### config.mk
export PLATFORM = asap7
export DESIGN_NAME = ahb_master_controller_flat
export DESIGN_NICKNAME = d
export VERILOG_FILES = /design/src/rtl/usb_ahb_pkg.sv /design/src/rtl/ahb_master_controller_if.sv /design/src/rtl/ahb_master_controller.sv /design/src/flat_wrapper.sv
export SDC_FILE = /design/constraint.sdc
export NUM_CORES = 1
export LEC_CHECK = 0
export ABC_AREA = 1
export BUFFER_PORTS_ARGS = -buffer_cell BUFx4_ASAP7_75t_R
export CAP_MARGIN = 20
export CORE_AREA = 2.5 2.5 16.7 16.9
export CORNER = TC
export CTS_CLUSTER_DIAMETER = 50
export CTS_CLUSTER_SIZE = 14
export DETAILED_ROUTE_END_ITERATION = 10
export DIE_AREA = 0 0 19.2 19.4
export GPL_ROUTABILITY_DRIVEN = 0
export PLACE_DENSITY = 0.69
export SLEW_MARGIN = 5
export SYNTH_ARGS = -nofsm -noshare
export SYNTH_HDL_FRONTEND = slang
export SYNTH_SLANG_ARGS = --single-unit
### constraint.sdc
# times in ps, capacitances in fF
create_clock -name clk -period 745 [get_ports clk]
set_clock_uncertainty 5 [all_clocks]
set_input_delay 223.5 -clock clk [delete_from_list [all_inputs] [get_ports clk]]
set_output_delay 223.5 -clock clk [all_outputs]
set_load 2 [all_outputs]
### src/rtl/usb_ahb_pkg.sv
// Shared types for the AHB-Lite initiator: bus encodings,
// FSM states and the address/data-phase pipeline entries.
package usb_ahb_pkg;

  localparam int AHB_ADDR_W = 7;
  localparam int AHB_DATA_W = 32;

  localparam logic [1:0] HTRANS_IDLE   = 2'b00;
  localparam logic [1:0] HTRANS_NONSEQ = 2'b10;

  localparam logic [1:0] HSIZE_BYTE = 2'b00;
  localparam logic [1:0] HSIZE_HALF = 2'b01;
  localparam logic [1:0] HSIZE_WORD = 2'b10;

  typedef enum logic [1:0] {
    RUN  = 2'b00,
    ERR1 = 2'b01,
    ERR2 = 2'b10
  } ahbm_state_t;

  typedef struct packed {
    logic                  valid;
    logic                  write;
    logic [AHB_ADDR_W-1:0] addr;
    logic [1:0]            size;
    logic [AHB_DATA_W-1:0] wdata;
  } ap_t;

  typedef struct packed {
    logic                  valid;
    logic                  write;
    logic [AHB_DATA_W-1:0] wdata;
  } dp_t;

endpackage

### src/rtl/ahb_master_controller_if.sv
// Command/response port plus AHB-Lite bus signals;
// master = initiator side, slave = harness/bus side.
interface ahb_master_controller_if #(
  parameter int ADDR_W = 7,
  parameter int DATA_W = 32
);
  logic              cmd_valid;
  logic              cmd_ready;
  logic              cmd_write;
  logic [ADDR_W-1:0] cmd_addr;
  logic [1:0]        cmd_size;
  logic [DATA_W-1:0] cmd_wdata;
  logic              rsp_valid;
  logic [DATA_W-1:0] rsp_rdata;
  logic              rsp_error;
  logic              hsel;
  logic [ADDR_W-1:0] haddr;
  logic [1:0]        htrans;
  logic [1:0]        hsize;
  logic              hwrite;
  logic [DATA_W-1:0] hwdata;
  logic [DATA_W-1:0] hrdata;
  logic              hready;
  logic              hresp;

  modport master (
    input  cmd_valid, cmd_write, cmd_addr,
    input  cmd_size, cmd_wdata,
    input  hrdata, hready, hresp,
    output cmd_ready, rsp_valid, rsp_rdata,
    output rsp_error, hsel, haddr, htrans,
    output hsize, hwrite, hwdata
  );

  modport slave (
    output cmd_valid, cmd_write, cmd_addr,
    output cmd_size, cmd_wdata,
    output hrdata, hready, hresp,
    input  cmd_ready, rsp_valid, rsp_rdata,
    input  rsp_error, hsel, haddr, htrans,
    input  hsize, hwrite, hwdata
  );

endinterface

### src/rtl/ahb_master_controller.sv
// AHB-Lite single-transfer initiator with two-stage AP/DP pipeline.
// Define AHB_MASTER_PIPELINE_EN for overlapped address/data phases.
module ahb_master_controller
  import usb_ahb_pkg::*;
#(
  parameter int ADDR_W = AHB_ADDR_W,
  parameter int DATA_W = AHB_DATA_W
) (
  input logic clk,
  input logic rst,
  ahb_master_controller_if.master bus
);

  ap_t               r_ap;
  dp_t               r_dp;
  ahbm_state_t       r_state;
  logic              r_rsp_valid;
  logic              r_rsp_error;
  logic [DATA_W-1:0] r_rsp_rdata;

  logic w_adv;
  logic w_slot;
  logic w_ready;
  logic w_accept;
  logic w_done;

  assign w_adv = bus.hready && (r_state != ERR1);

`ifdef AHB_MASTER_PIPELINE_EN
  assign w_slot = !r_ap.valid || w_adv;
`else
  assign w_slot = !r_ap.valid && !r_dp.valid;
`endif

  assign w_ready  = !rst && w_slot && (r_state == RUN);
  assign w_accept = bus.cmd_valid && w_ready;
  assign w_done   = r_dp.valid && bus.hready;

  always_ff @(posedge clk or posedge rst) begin
    if (rst) begin
      r_ap        <= '0;
      r_dp        <= '0;
      r_state     <= RUN;
      r_rsp_valid <= 1'b0;
      r_rsp_error <= 1'b0;
      r_rsp_rdata <= '0;
    end else begin
      r_rsp_valid <= 1'b0;
      unique case (r_state)
        RUN: begin
          if (w_done) begin
            r_rsp_valid <= 1'b1;
            r_rsp_error <= bus.hresp;
            r_rsp_rdata <= r_dp.write ? '0 : bus.hrdata;
          end else if (r_dp.valid && bus.hresp) begin
            r_state <= ERR1;
          end
        end
        ERR1: begin
          // second error cycle: retire the failed beat, keep AP
          if (bus.hready) begin
            r_rsp_valid <= 1'b1;
            r_rsp_error <= 1'b1;
            r_rsp_rdata <= '0;
            r_dp.valid  <= 1'b0;
            r_state     <= RUN;
          end
        end
        default: r_state <= RUN;
      endcase
      if (w_adv) begin
        r_dp.valid <= r_ap.valid;
        r_dp.write <= r_ap.write;
        r_dp.wdata <= r_ap.wdata;
      end
      if (w_accept) begin
        r_ap.valid <= 1'b1;
        r_ap.write <= bus.cmd_write;
        r_ap.addr  <= AHB_ADDR_W'(bus.cmd_addr);
        r_ap.size  <= bus.cmd_size;
        r_ap.wdata <= AHB_DATA_W'(bus.cmd_wdata);
      end else if (w_adv) begin
        r_ap.valid <= 1'b0;
      end
    end
  end

  assign bus.cmd_ready = w_ready;
  assign bus.htrans    = (r_ap.valid && r_state == RUN)
                       ? HTRANS_NONSEQ : HTRANS_IDLE;
  assign bus.hsel      = (bus.htrans != HTRANS_IDLE);
  assign bus.haddr     = ADDR_W'(r_ap.addr);
  assign bus.hsize     = r_ap.size;
  assign bus.hwrite    = r_ap.write;
  assign bus.hwdata    = DATA_W'(r_dp.wdata);
  assign bus.rsp_valid = r_rsp_valid;
  assign bus.rsp_rdata = r_rsp_rdata;
  assign bus.rsp_error = r_rsp_error;

endmodule

### src/flat_wrapper.sv
// flat-port wrapper written by rule: the top's interface ports become plain ports
module ahb_master_controller_flat import usb_ahb_pkg::*;
#(
  parameter int ADDR_W = AHB_ADDR_W,
  parameter int DATA_W = AHB_DATA_W
)
  (clk, rst, bus_cmd_valid, bus_cmd_write, bus_cmd_addr, bus_cmd_size, bus_cmd_wdata, bus_hrdata, bus_hready, bus_hresp, bus_cmd_ready, bus_rsp_valid, bus_rsp_rdata, bus_rsp_error, bus_hsel, bus_haddr, bus_htrans, bus_hsize, bus_hwrite, bus_hwdata);
  ahb_master_controller_if #(.ADDR_W(ADDR_W), .DATA_W(DATA_W)) bus_i ();
  input logic clk;
  input logic rst;
  input wire logic [$bits(bus_i.cmd_valid)-1:0] bus_cmd_valid;
  input wire logic [$bits(bus_i.cmd_write)-1:0] bus_cmd_write;
  input wire logic [$bits(bus_i.cmd_addr)-1:0] bus_cmd_addr;
  input wire logic [$bits(bus_i.cmd_size)-1:0] bus_cmd_size;
  input wire logic [$bits(bus_i.cmd_wdata)-1:0] bus_cmd_wdata;
  input wire logic [$bits(bus_i.hrdata)-1:0] bus_hrdata;
  input wire logic [$bits(bus_i.hready)-1:0] bus_hready;
  input wire logic [$bits(bus_i.hresp)-1:0] bus_hresp;
  output wire logic [$bits(bus_i.cmd_ready)-1:0] bus_cmd_ready;
  output wire logic [$bits(bus_i.rsp_valid)-1:0] bus_rsp_valid;
  output wire logic [$bits(bus_i.rsp_rdata)-1:0] bus_rsp_rdata;
  output wire logic [$bits(bus_i.rsp_error)-1:0] bus_rsp_error;
  output wire logic [$bits(bus_i.hsel)-1:0] bus_hsel;
  output wire logic [$bits(bus_i.haddr)-1:0] bus_haddr;
  output wire logic [$bits(bus_i.htrans)-1:0] bus_htrans;
  output wire logic [$bits(bus_i.hsize)-1:0] bus_hsize;
  output wire logic [$bits(bus_i.hwrite)-1:0] bus_hwrite;
  output wire logic [$bits(bus_i.hwdata)-1:0] bus_hwdata;
  assign bus_i.cmd_valid = bus_cmd_valid;
  assign bus_i.cmd_write = bus_cmd_write;
  assign bus_i.cmd_addr = bus_cmd_addr;
  assign bus_i.cmd_size = bus_cmd_size;
  assign bus_i.cmd_wdata = bus_cmd_wdata;
  assign bus_i.hrdata = bus_hrdata;
  assign bus_i.hready = bus_hready;
  assign bus_i.hresp = bus_hresp;
  assign bus_cmd_ready = bus_i.cmd_ready;
  assign bus_rsp_valid = bus_i.rsp_valid;
  assign bus_rsp_rdata = bus_i.rsp_rdata;
  assign bus_rsp_error = bus_i.rsp_error;
  assign bus_hsel = bus_i.hsel;
  assign bus_haddr = bus_i.haddr;
  assign bus_htrans = bus_i.htrans;
  assign bus_hsize = bus_i.hsize;
  assign bus_hwrite = bus_i.hwrite;
  assign bus_hwdata = bus_i.hwdata;
  ahb_master_controller #(.ADDR_W(ADDR_W), .DATA_W(DATA_W)) u_core (.clk(clk), .rst(rst), .bus(bus_i));
endmodule
---- Word-level counts from Yosys, hierarchy flattened ----
Index checks and enable logic that the tools add are counted.
cells by class
  reductions and logical operators ........ 20
  equality and inequality tests ........... 6
  multiplexer cells ....................... 20
operators with widths
  operator                                                                 number
  32-bit two-way mux                                                       3
  32-bit case mux with 2 select lines                                      1
  34-bit two-way mux                                                       1
  2-bit nonzero test                                                       5
  1-bit logical AND                                                        8
  1-bit two-way mux                                                        8
  2-bit two-way mux                                                        4
  2-bit by 1-bit inequality test with 1-bit output, second input constant  3
  3-bit AND reduction                                                      2
  2-bit inequality test, second input constant                             2
  1-bit case mux with 2 select lines                                       2
  2-bit case mux with 2 select lines                                       1
  1-bit zero test                                                          3
  2-bit by 1-bit equality test with 1-bit output, second input constant    1
  2-bit zero test                                                          1
  2-bit AND reduction                                                      1
storage, ports and cells
  word-level logic and storage cells ...... 58
  bits in registers ....................... 113
  output and inout bits ................... 80

---- Depth between registers and ports, before layout ----
Gate-level depths: netlist of run 1.
  word-level depth ........................ 6
  gate-level depth with buffers ........... 6

---- Least setup slack after synthesis of run 1 ----
Ideal clock, no wire load.
  path type ............................... in2out
  start ................................... input rst
  end ..................................... output bus_cmd_ready
  slack ................................... 77.5 ps
  arrival ................................. 439.0 ps
  stages .................................. 4
  required time ........................... 516.5 ps
  path through ............................ INVx3 > NAND2x2 > NOR2x2 > BUFx12f
between the ends
  cells in the longest elaborated chain, start to end .. 3
RTL lines
  what                             line                         source
  start: declaration               flat_wrapper.sv:10           input logic rst;
  1-bit zero test                  ahb_master_controller.sv:35  assign w_ready = !rst && w_slot && (r_state == RUN);
  1-bit logical AND (2 in series)  ahb_master_controller.sv:35
  end: declaration                 flat_wrapper.sv:19           output wire logic [$bits(bus_i.cmd_ready)-1:0] bus_cmd_ready;
Every way passes these cells.

---- Worst setup path in the final report of run 1 ----
Same ends and word-level chain as after synthesis.

==> results of run 1 <==
==> worst max-delay path: stages <==
cell and delay, ps:
BUFx4 22, INVx3 10, NAND2x2 12, NOR2x2 14, BUFx4 30
==> worst max path at each step <==
| stage | startpoint | endpoint | cells past startpoint |
|---|---|---|---|
| 4_1_cts | rst | bus_cmd_ready | 5 |
| 5_1_grt | rst | bus_cmd_ready | 5 |
| 3_3_place_gp | rst | bus_cmd_ready | 5 |
| 6_report | rst | bus_cmd_ready | 5 |
| 2_1_floorplan | rst | bus_cmd_ready | 4 |
| 3_5_place_dp | rst | bus_cmd_ready | 5 |
==> layout make-up <==
type | instances | area, um^2 | share of cell area
tie | 113 | 4.943 | 0.04592
clock inverter | 3 | 0.4957 | 0.004605
clock buffer | 13 | 1.341 | 0.01246
inverter | 149 | 6.590 | 0.06122
multi-input combinational | 302 | 32.06 | 0.2978
sequential | 112 | 42.46 | 0.3944
tap | 104 | 3.033 | 0.02817
timing repair buffer | 163 | 16.72 | 0.1554
==> state kept, by name, summed over array words and instances, names as in the netlist, 2 cells and up <==
| register | count |
|---|---|
| u_core.r_ap | 33 |
| u_core.bus.hsize | 2 |
| u_core.bus.hwdata | 32 |
| u_core.r_dp | 2 |
| u_core.bus.rsp_rdata | 32 |
| u_core.bus.haddr | 7 |
==> power groups by stage <==
stage	sequential, W	clock [W]	combinational [W]
floorplan	0.000295	0	0.000281
global placement	0.000298	0	0.000364
detailed placement	0.000299	0	0.000365
CTS	0.000294	0.0000957	0.000367
global route	0.000297	0.000101	0.000382
finish	0.000293	0.0000927	0.000360
==> layer usage <==
| metal | wire length [um] | up-vias |
|---|---|---|
| M2 | 738 | 2865 |
| M3 | 743 | 297 |
| M6 | 0 | 0 |
| M1 | - | 2191 |
| M5 | 131 | 0 |
| M7 | 0 | - |
| M4 | 230 | 89 |
==> through the flow <==
stage	total power, W	hold slack, ps	util	setup slack, ps	cell area, um^2
2_1_floorplan	0.0005765	55.24	-	77.54	93.34
3_3_place_gp	0.0006622	57.24	0.5327	205.5	105.8
3_5_place_dp	0.0006645	57.19	0.5327	204.9	105.8
4_1_cts	0.0007561	56.46	0.5419	204.6	107.6
5_1_grt	0.0007794	58.07	0.5419	201.4	107.6
6_report	0.0007452	55.90	0.5419	204.6	107.6
==> cell families (layout without fill, tap and decap cells) <==
kind of cell | Yosys count | count (layout) | share of synthesized area
DFF | 112 | 112 | 0.4798
and+or+nand+nor | 192 | 192 | 0.2277
other | 2 | 113 | 0.0009886
AOI/OAI and AO/OA | 110 | 110 | 0.1346
buffers and inverters | 229 | 328 | 0.1569
==> cell usage in the layout, fill, tap and decap left out <==
cell	Yosys	final
OR2x2	1	1
BUFx3	4	3
OR3x1	32	32
OA21x2	1	1
AO21x1	33	33
INVx4	0	2
NAND2x1	75	75
AND2x2	1	1
NOR2x1	35	35
INVx1	145	145
NOR2x2	1	1
TIEHIx1	1	112
OAI21x1	74	74
TIELOx1	1	1
INVx2	3	3
CKINVDCx5p33	0	1
NAND2x2	4	4
DFFASRHQNx1	112	112
BUFx10	0	1
BUFx6f	4	3
BUFx4	0	166
OAI22x1	2	2
NAND3x1	42	42
INVx3	1	1
AND3x1	1	1
BUFx2	60	3
==> run metrics, run 1 <==
GR M2 Demand/Resource=0.1342; Synth Flop Type=DFFASRHQNx1; cts hold-fix bufs=0; postcts setup bufs=0; depth of the CTS H-tree=3; final antenna-violating net count=0; status=completed; Initial Util=0.4455; Seq pwr share=0.393; worst hold path class=register to register; initial DRC count=76; clock network power share=0.124; Hold Path End=u_core.r_dp[33]; Cell Int Power=0.0004599 W; clock slew at reported path FFs=32 ps; PD cells=6923 nW/um^2; Synth top cells by count=INVx1, DFFASRHQNx1, NAND2x1, OAI21x1, BUFx2; Worst Reg2Reg Path Length in Cells=5; Area contributors post-synth=DFFASRHQNx1, OAI21x1, NAND3x1; Synth Instances=645; RSZ-0062 raised after global routing=false; first-pass GRT wire length=2811 um; Port Buffers=157; final hold vios=0; total grt overflow=0; Comb power frac=0.482; Syn-to-layout area delta=21.65%; post-synthesis average cell area=0.1372 um^2; fin nets=929; drt wl/cell=1.922 um; FF-to-FF setup slack=427 ps; WL final=1843 um; Skew-Pair Late Insertion Delay=67 ps; Pre-antenna DRT Iters=4; # rows=52; FF-to-FF End=u_core.bus.rsp_rdata[31]; Synth Register Bits=112; P_sw=0.0002853 W; M4 usage=0.03441; post-layout min period=540.4 ps; Crit Path Max Fanout=2; WHS Path Cells=1; worst setup path class=input port to primary output; CTS tree=built; die area=372.5 um^2; CTS Buf Count=9; clk root buf=BUFx4; ratio of cells with drive above 1 in the final layout=0.2234; number of fill cells in the layout=1107; vias in the first global route=4940; die width=19.20 um; Synth cell types=25; Req. time, crit path=517 ps; Critical Path Sink Type=primary output; Antenna Cells=0; Resized Gates After CTS=0; Slew @ Worst Pin=295.6 ps; fmax=1851 MHz; global-route total usage across every layer=0.05946; GRT busiest layer=M2; placed cells=943; Sw Share=0.3828; Peak VDD IR=1998 uV; count leader, synth=INVx1; GRT M3 Usage=0.09668; max-slew violations=0; Synthesis Warnings=1; core area=198.6 um^2; post-synth top area cell=DFFASRHQNx1; period utilization=0.7253; Data arrival, critical path=312 ps; largest net degree at the start of global routing=113; Final HPWL DP=1342 um; Leakage=68.36 nW; crit path launch type=input port; Setup-failing EPs final=0; post-synth top area share=0.4798; number of clock sinks=112; r2r startpoint=u_core.r_dp[33]; Hold Startpoint=u_core.r_dp[33]; Non-Filler Instances=959; Bufs on Longest Clock Path=2; setup_tns=0 ps; DR vias=5442; cell area after synthesis=88.49 um^2; # IOs=159; vias per cell=5.675; # DRC=0; Die H=19.40 um; relative slew slack=0.07621; post-synthesis sequential area ratio=0.4798; # Max-Cap Violations=0; Post-synth ARST share=1.000
Note: power is estimated with default switching activity, not from simulation.
==> run 2: changes to the inputs <==
--- a/config.mk
+++ b/config.mk
@@ -15,7 +15,7 @@
 export DETAILED_ROUTE_END_ITERATION = 10
 export DIE_AREA = 0 0 19.2 19.4
 export GPL_ROUTABILITY_DRIVEN = 0
-export PLACE_DENSITY = 0.69
+export PLACE_DENSITY = 0.71
 export SLEW_MARGIN = 5
 export SYNTH_ARGS = -nofsm -noshare
 export SYNTH_HDL_FRONTEND = slang
==> constraint.sdc (replaced) <==
# times in ps, capacitances in fF
create_clock -name clk -period 440 [get_ports clk]
set_clock_uncertainty 5 [all_clocks]
set_input_delay 132 -clock clk [delete_from_list [all_inputs] [get_ports clk]]
set_output_delay 132 -clock clk [all_outputs]
set_load 2 [all_outputs]
==> run 2 against run 1 <==
Combinational power rose by 70%. Setup slack got worse by 140 ps. Total power rose by 71%. Non-clock buffer count rose by 4. Worst hold slack improved by 0.25 ps. First-iteration DRC count rose by 43%. Die area did not move. Sequential share of layout area fell by 0.20 points. Sequential power rose by 70%. Routed wire length rose by 1.5%. Via count rose by 2.2%. Cell count rose by 0.42%. Critical endpoint unchanged.
==> run metrics, run 2 (same netlist as run 1, synthesis figures left out) <==
# Max-Cap Violations=0; PD cells=11790 nW/um^2; Seq pwr share=0.389; CP startpoint=u_core.r_ap[42]; Port Buffers=157; Multi-input gate area=32.06 um^2; crit path launch type=register; Peak VDD IR=2764 uV; Die H=19.40 um; # IOs=159; slowest CP cell=DFFASRHQNx1; DR vias=5564; Sw Share=0.3837; Data arrival, critical path=241 ps; die area=372.5 um^2; worst hold path class=register to register; global-route total usage across every layer=0.06062; Crit Path Max Fanout=5; Place WS=71.71 ps; crit-path max cell delay=97 ps; CP Cell Sequence=NAND2x2, NOR2x2, BUFx4; clk root buf=BUFx4; FF-to-FF End=u_core.r_ap[14]; Critical Path End=bus_cmd_ready; Pre-antenna DRT Iters=4; Critical Path Sink Type=primary output; clock slew at reported path FFs=33 ps; clock network power share=0.131; RSZ-0062 raised after global routing=false; # DRC=0; drt wl/cell=1.942 um; Skew-Pair Late Insertion Delay=68 ps; Setup-failing EPs final=0; Req. time, crit path=303 ps; CTS tree=built; Slew @ Worst Pin=227.3 ps; final hold vios=0; most flop-heavy register=u_core.r_ap; setup_tns=0 ps; die width=19.20 um; FF-to-FF setup slack=132 ps; initial DRC count=109; core area=198.6 um^2; r2r startpoint=u_core.r_ap[42]; Cell Int Power=0.0007860 W; Comb power frac=0.480; ratio of cells with drive above 1 in the final layout=0.2270; Antenna Cells=0; depth of the CTS H-tree=3; worst setup path class=register to primary output; first-pass GRT wire length=2876 um; CTS Buf Count=9; max reg flops=33; status=completed; max-slew violations=0; period utilization=0.8581; Initial Util=0.4455; commonest non-fill, non-tap cell in the layout=BUFx4; post-layout min period=377.6 ps; Bufs on Longest Clock Path=2; vias per cell=5.778; largest net degree at the start of global routing=113; Worst Reg2Reg Path Length in Cells=5; fmax=2649 MHz; fin nets=933; relative slew slack=0.2896; WL final=1870 um; Fin Hold WS=56.14 ps; final antenna-violating net count=0; most frequent cells in the layout=BUFx4, INVx1, DFFASRHQNx1, TIEHIx1, NAND2x1; number of fill cells in the layout=1056; Sequential Area=42.46 um^2; number of clock sinks=112; Final HPWL DP=1365 um; # rows=52; total grt overflow=0; Syn-to-layout area delta=22.28%; setup ws final=62.45 ps; vias in the first global route=5101; cts hold-fix bufs=0; Leakage=69.68 nW; P_sw=0.0004894 W; Resized Gates After CTS=0; postcts setup bufs=0
[run 2: layout make-up]
type                       instances  share of cell area
multi-input combinational        302              0.2963
timing repair buffer             167              0.1600
clock buffer                      11             0.01226
tap                              104             0.02803
sequential                       112              0.3924
tie                              113             0.04568
inverter                         149             0.06118
clock inverter                     5            0.004177
[run 2: through the flow]
stage	cell area [um^2]	cells	util	total power [W]
floorplan	93.37	756	-	0.0009759
global placement	106.4	947	0.5357	0.001124
detailed placement	106.4	947	0.5357	0.001129
CTS	108.2	963	0.5447	0.001292
global route	108.2	963	0.5447	0.001333
finish	108.2	963	0.5447	0.001275
[run 2: routing by layer]
metal / track usage / routed length [um] / vias up
M1: - / - / 2199
M7: 0 / 0 / -
M3: 0.1025 / 776 / 305
M2: 0.1372 / 737 / 2964
M6: 0 / 0 / 0
M4: 0.03399 / 234 / 94
M5: 0.02804 / 122 / 2
[run 2: worst max-delay path, delay by kind of cell, from the launching register on]
kind	cells	cell delay, ps
flops	1	97
simple gates	2	44
buf+inv	1	30
[run 2: power by group through the flow]
stage / Clock [W] / Combinational (W) / Sequential [W]
after floorplan: 0 / 0.000476 / 0.000500
after global placement: 0 / 0.000619 / 0.000506
after detailed placement: 0 / 0.000622 / 0.000507
after CTS: 0.000170 / 0.000624 / 0.000498
after global routing: 0.000178 / 0.000651 / 0.000504
final: 0.000167 / 0.000612 / 0.000497
[run 2: worst min path at each step]
| stage | from | end | slack (ps) | cells after the start |
|---|---|---|---|---|
| global placement | u_core.r_dp[33] | u_core.r_dp[33] | 57 | 1 |
| detailed placement | u_core.r_dp[33] | u_core.r_dp[33] | 57 | 1 |
| floorplan | u_core.r_dp[33] | u_core.r_dp[33] | 55 | 1 |
| CTS | u_core.r_dp[33] | u_core.r_dp[33] | 56 | 1 |
| finish | u_core.r_dp[33] | u_core.r_dp[33] | 56 | 1 |
| global route | u_core.r_dp[33] | u_core.r_dp[33] | 59 | 1 |
==> run 3: changes to the inputs <==
--- a/config.mk
+++ b/config.mk
@@ -5,17 +5,16 @@
 export SDC_FILE = /design/constraint.sdc
 export NUM_CORES = 1
 export LEC_CHECK = 0
-export ABC_AREA = 1
 export BUFFER_PORTS_ARGS = -buffer_cell BUFx4_ASAP7_75t_R
 export CAP_MARGIN = 20
-export CORE_AREA = 2.5 2.5 16.7 16.9
+export CORE_AREA = 2.5 2.5 15.8 16
 export CORNER = TC
 export CTS_CLUSTER_DIAMETER = 50
 export CTS_CLUSTER_SIZE = 14
 export DETAILED_ROUTE_END_ITERATION = 10
-export DIE_AREA = 0 0 19.2 19.4
+export DIE_AREA = 0 0 18.3 18.5
 export GPL_ROUTABILITY_DRIVEN = 0
-export PLACE_DENSITY = 0.71
+export PLACE_DENSITY = 0.72
 export SLEW_MARGIN = 5
 export SYNTH_ARGS = -nofsm -noshare
 export SYNTH_HDL_FRONTEND = slang
==> run 3 against run 2 <==
Register-to-register slack worse by 11 ps. Synthesized cell count fell by 16%. Clock power down 10%. Flip-flop and latch count did not move. Total power down 0.29%. Utilization up 0.77 points. Sequential power up 9.5%. Critical path depth shrank 1. Cell count fell by 13%. Design area down 11%. Worst hold slack got worse by 3.9 ps. Largest power group unchanged.
==> run metrics, run 3 <==
Initial Util=0.4436; depth of the CTS H-tree=3; initial DRC count=97; setup_tns=0 ps; core area=175.0 um^2; # IOs=159; crit path launch type=register; Slew @ Worst Pin=197.7 ps; PD cells=13150 nW/um^2; Die H=18.50 um; Setup-failing EPs final=0; worst hold path class=register to register; CTS tree=built; CP startpoint=u_core.r_state[0]; most flop-heavy register=u_core.r_ap; WL final=1840 um; post-synth top area cell=DFFASRHQNx1; r2r startpoint=u_core.r_state[0]; DR vias=5346; vias per cell=6.349; relative slew slack=0.3822; ratio of cells with drive above 1 in the final layout=0.3495; fmax=2726 MHz; Final HPWL DP=1361 um; Crit Path Max Fanout=8; post-synthesis average cell area=0.1438 um^2; die area=338.6 um^2; Synthesis Warnings=1; Syn-to-layout area delta=24.50%; RSZ-0062 raised after global routing=false; CTS Buf Count=9; Peak VDD IR=2706 uV; postcts setup bufs=0; Critical Path Sink Type=primary output; Synth top cells by count=DFFASRHQNx1, INVx1, OA21x2, BUFx2, OR5x1; max reg flops=33; post-layout min period=366.8 ps; drt wl/cell=2.185 um; Synth Instances=540; cts hold-fix bufs=0; cell area after synthesis=77.65 um^2; Req. time, crit path=303 ps; clk root buf=BUFx4; Pre-antenna DRT Iters=3; final hold vios=0; largest net degree at the start of global routing=113; Port Buffers=157; Resized Gates After CTS=0; period utilization=0.8337; # DRC=0; max-slew violations=0; number of fill cells in the layout=943; total grt overflow=0; post-synthesis sequential area ratio=0.5468; Area contributors post-synth=DFFASRHQNx1, OA21x2, BUFx2; # rows=49; # Max-Cap Violations=0; Antenna Cells=0; Bufs on Longest Clock Path=2; commonest non-fill, non-tap cell in the layout=BUFx4; worst setup path class=register to primary output; clock slew at reported path FFs=28 ps; Skew-Pair Late Insertion Delay=67 ps; Synth cell types=19; number of clock sinks=112; fin nets=820; Leakage=68.77 nW; Data arrival, critical path=230 ps; post-synth top area share=0.5468; die width=18.30 um; first-pass GRT wire length=2803 um; status=completed; final antenna-violating net count=0; Synth Flop Type=DFFASRHQNx1; Power, Total=0.001272 W; Hold Startpoint=u_core.bus.rsp_error; Post-synth ARST share=1.000; global-route total usage across every layer=0.06528; most frequent cells in the layout=BUFx4, INVx1, DFFASRHQNx1, TIEHIx1, OA21x2; Synth Register Bits=112; vias in the first global route=5150
run 3: worst max-delay path, cell delays in order, from the launching register on:
cell,delay [ps]
DFFASRHQNx1,93
AND4x1,42
BUFx4,27
run 3: report_power, final:
group	switching, W	internal (W)	leakage (nW)	total [W]
registers	0.0000585	0.000485	20.0	0.000544
logic	0.000274	0.000305	47.0	0.000578
clock network	0.0000888	0.0000609	1.82	0.000150
total	0.000421	0.000851	68.8	0.00127
run 3: metal layers:
metal / GRT usage / vias up / wire length (um)
M1: - / 2018 / -
M2: 0.1159 / 2843 / 572
M3: 0.1213 / 343 / 821
M4: 0.03522 / 142 / 212
M5: 0.05255 / 0 / 233
M6: 0 / 0 / 0
M7: 0 / - / 0
run 3: final timing paths:
check	cells past startpoint	end	slack, ps
worst min register to register	1	u_core.bus.rsp_error	52
worst min-delay path	1	u_core.bus.rsp_error	52
min in group asynchronous	3	u_core.bus.rsp_rdata[23]	115
worst max-delay path	2	bus_cmd_ready	73
max in group asynchronous	3	u_core.r_ap[20]	254
worst max register to register	4	u_core.bus.rsp_rdata[1]	120
run 3: cell families after synthesis:
| logic type | Yosys count | share of synthesized area |
|---|---|---|
| buffers and inverters | 198 | 0.1543 |
| other | 2 | 0.001127 |
| AOI/OAI and AO/OA | 111 | 0.1397 |
| and+or+nand+nor | 117 | 0.1581 |
| DFF | 112 | 0.5468 |
run 3: cell type report:
class | instances | area, um^2 | area share
flip-flops and latches | 112 | 42.46 | 0.4391
multi-input cells | 228 | 23.12 | 0.2392
repair buffers | 164 | 16.81 | 0.1739
inverters | 113 | 4.972 | 0.05143
tie cells | 113 | 4.943 | 0.05112
well taps | 98 | 2.858 | 0.02956
clock buffers | 14 | 1.516 | 0.01568
run 3: through the flow:
step / hold WS, ps / util / instance area [um^2] / instances / setup slack (ps)
after floorplan: 51.17 / - / 82.52 / 651 / 1.038
after global placement: 53.20 / 0.5437 / 95.16 / 828 / 75.68
after detailed placement: 53.46 / 0.5437 / 95.16 / 828 / 76.41
after CTS: 52.25 / 0.5524 / 96.68 / 842 / 69.73
after global routing: 54.01 / 0.5524 / 96.68 / 842 / 62.02
final: 52.22 / 0.5524 / 96.68 / 842 / 73.17
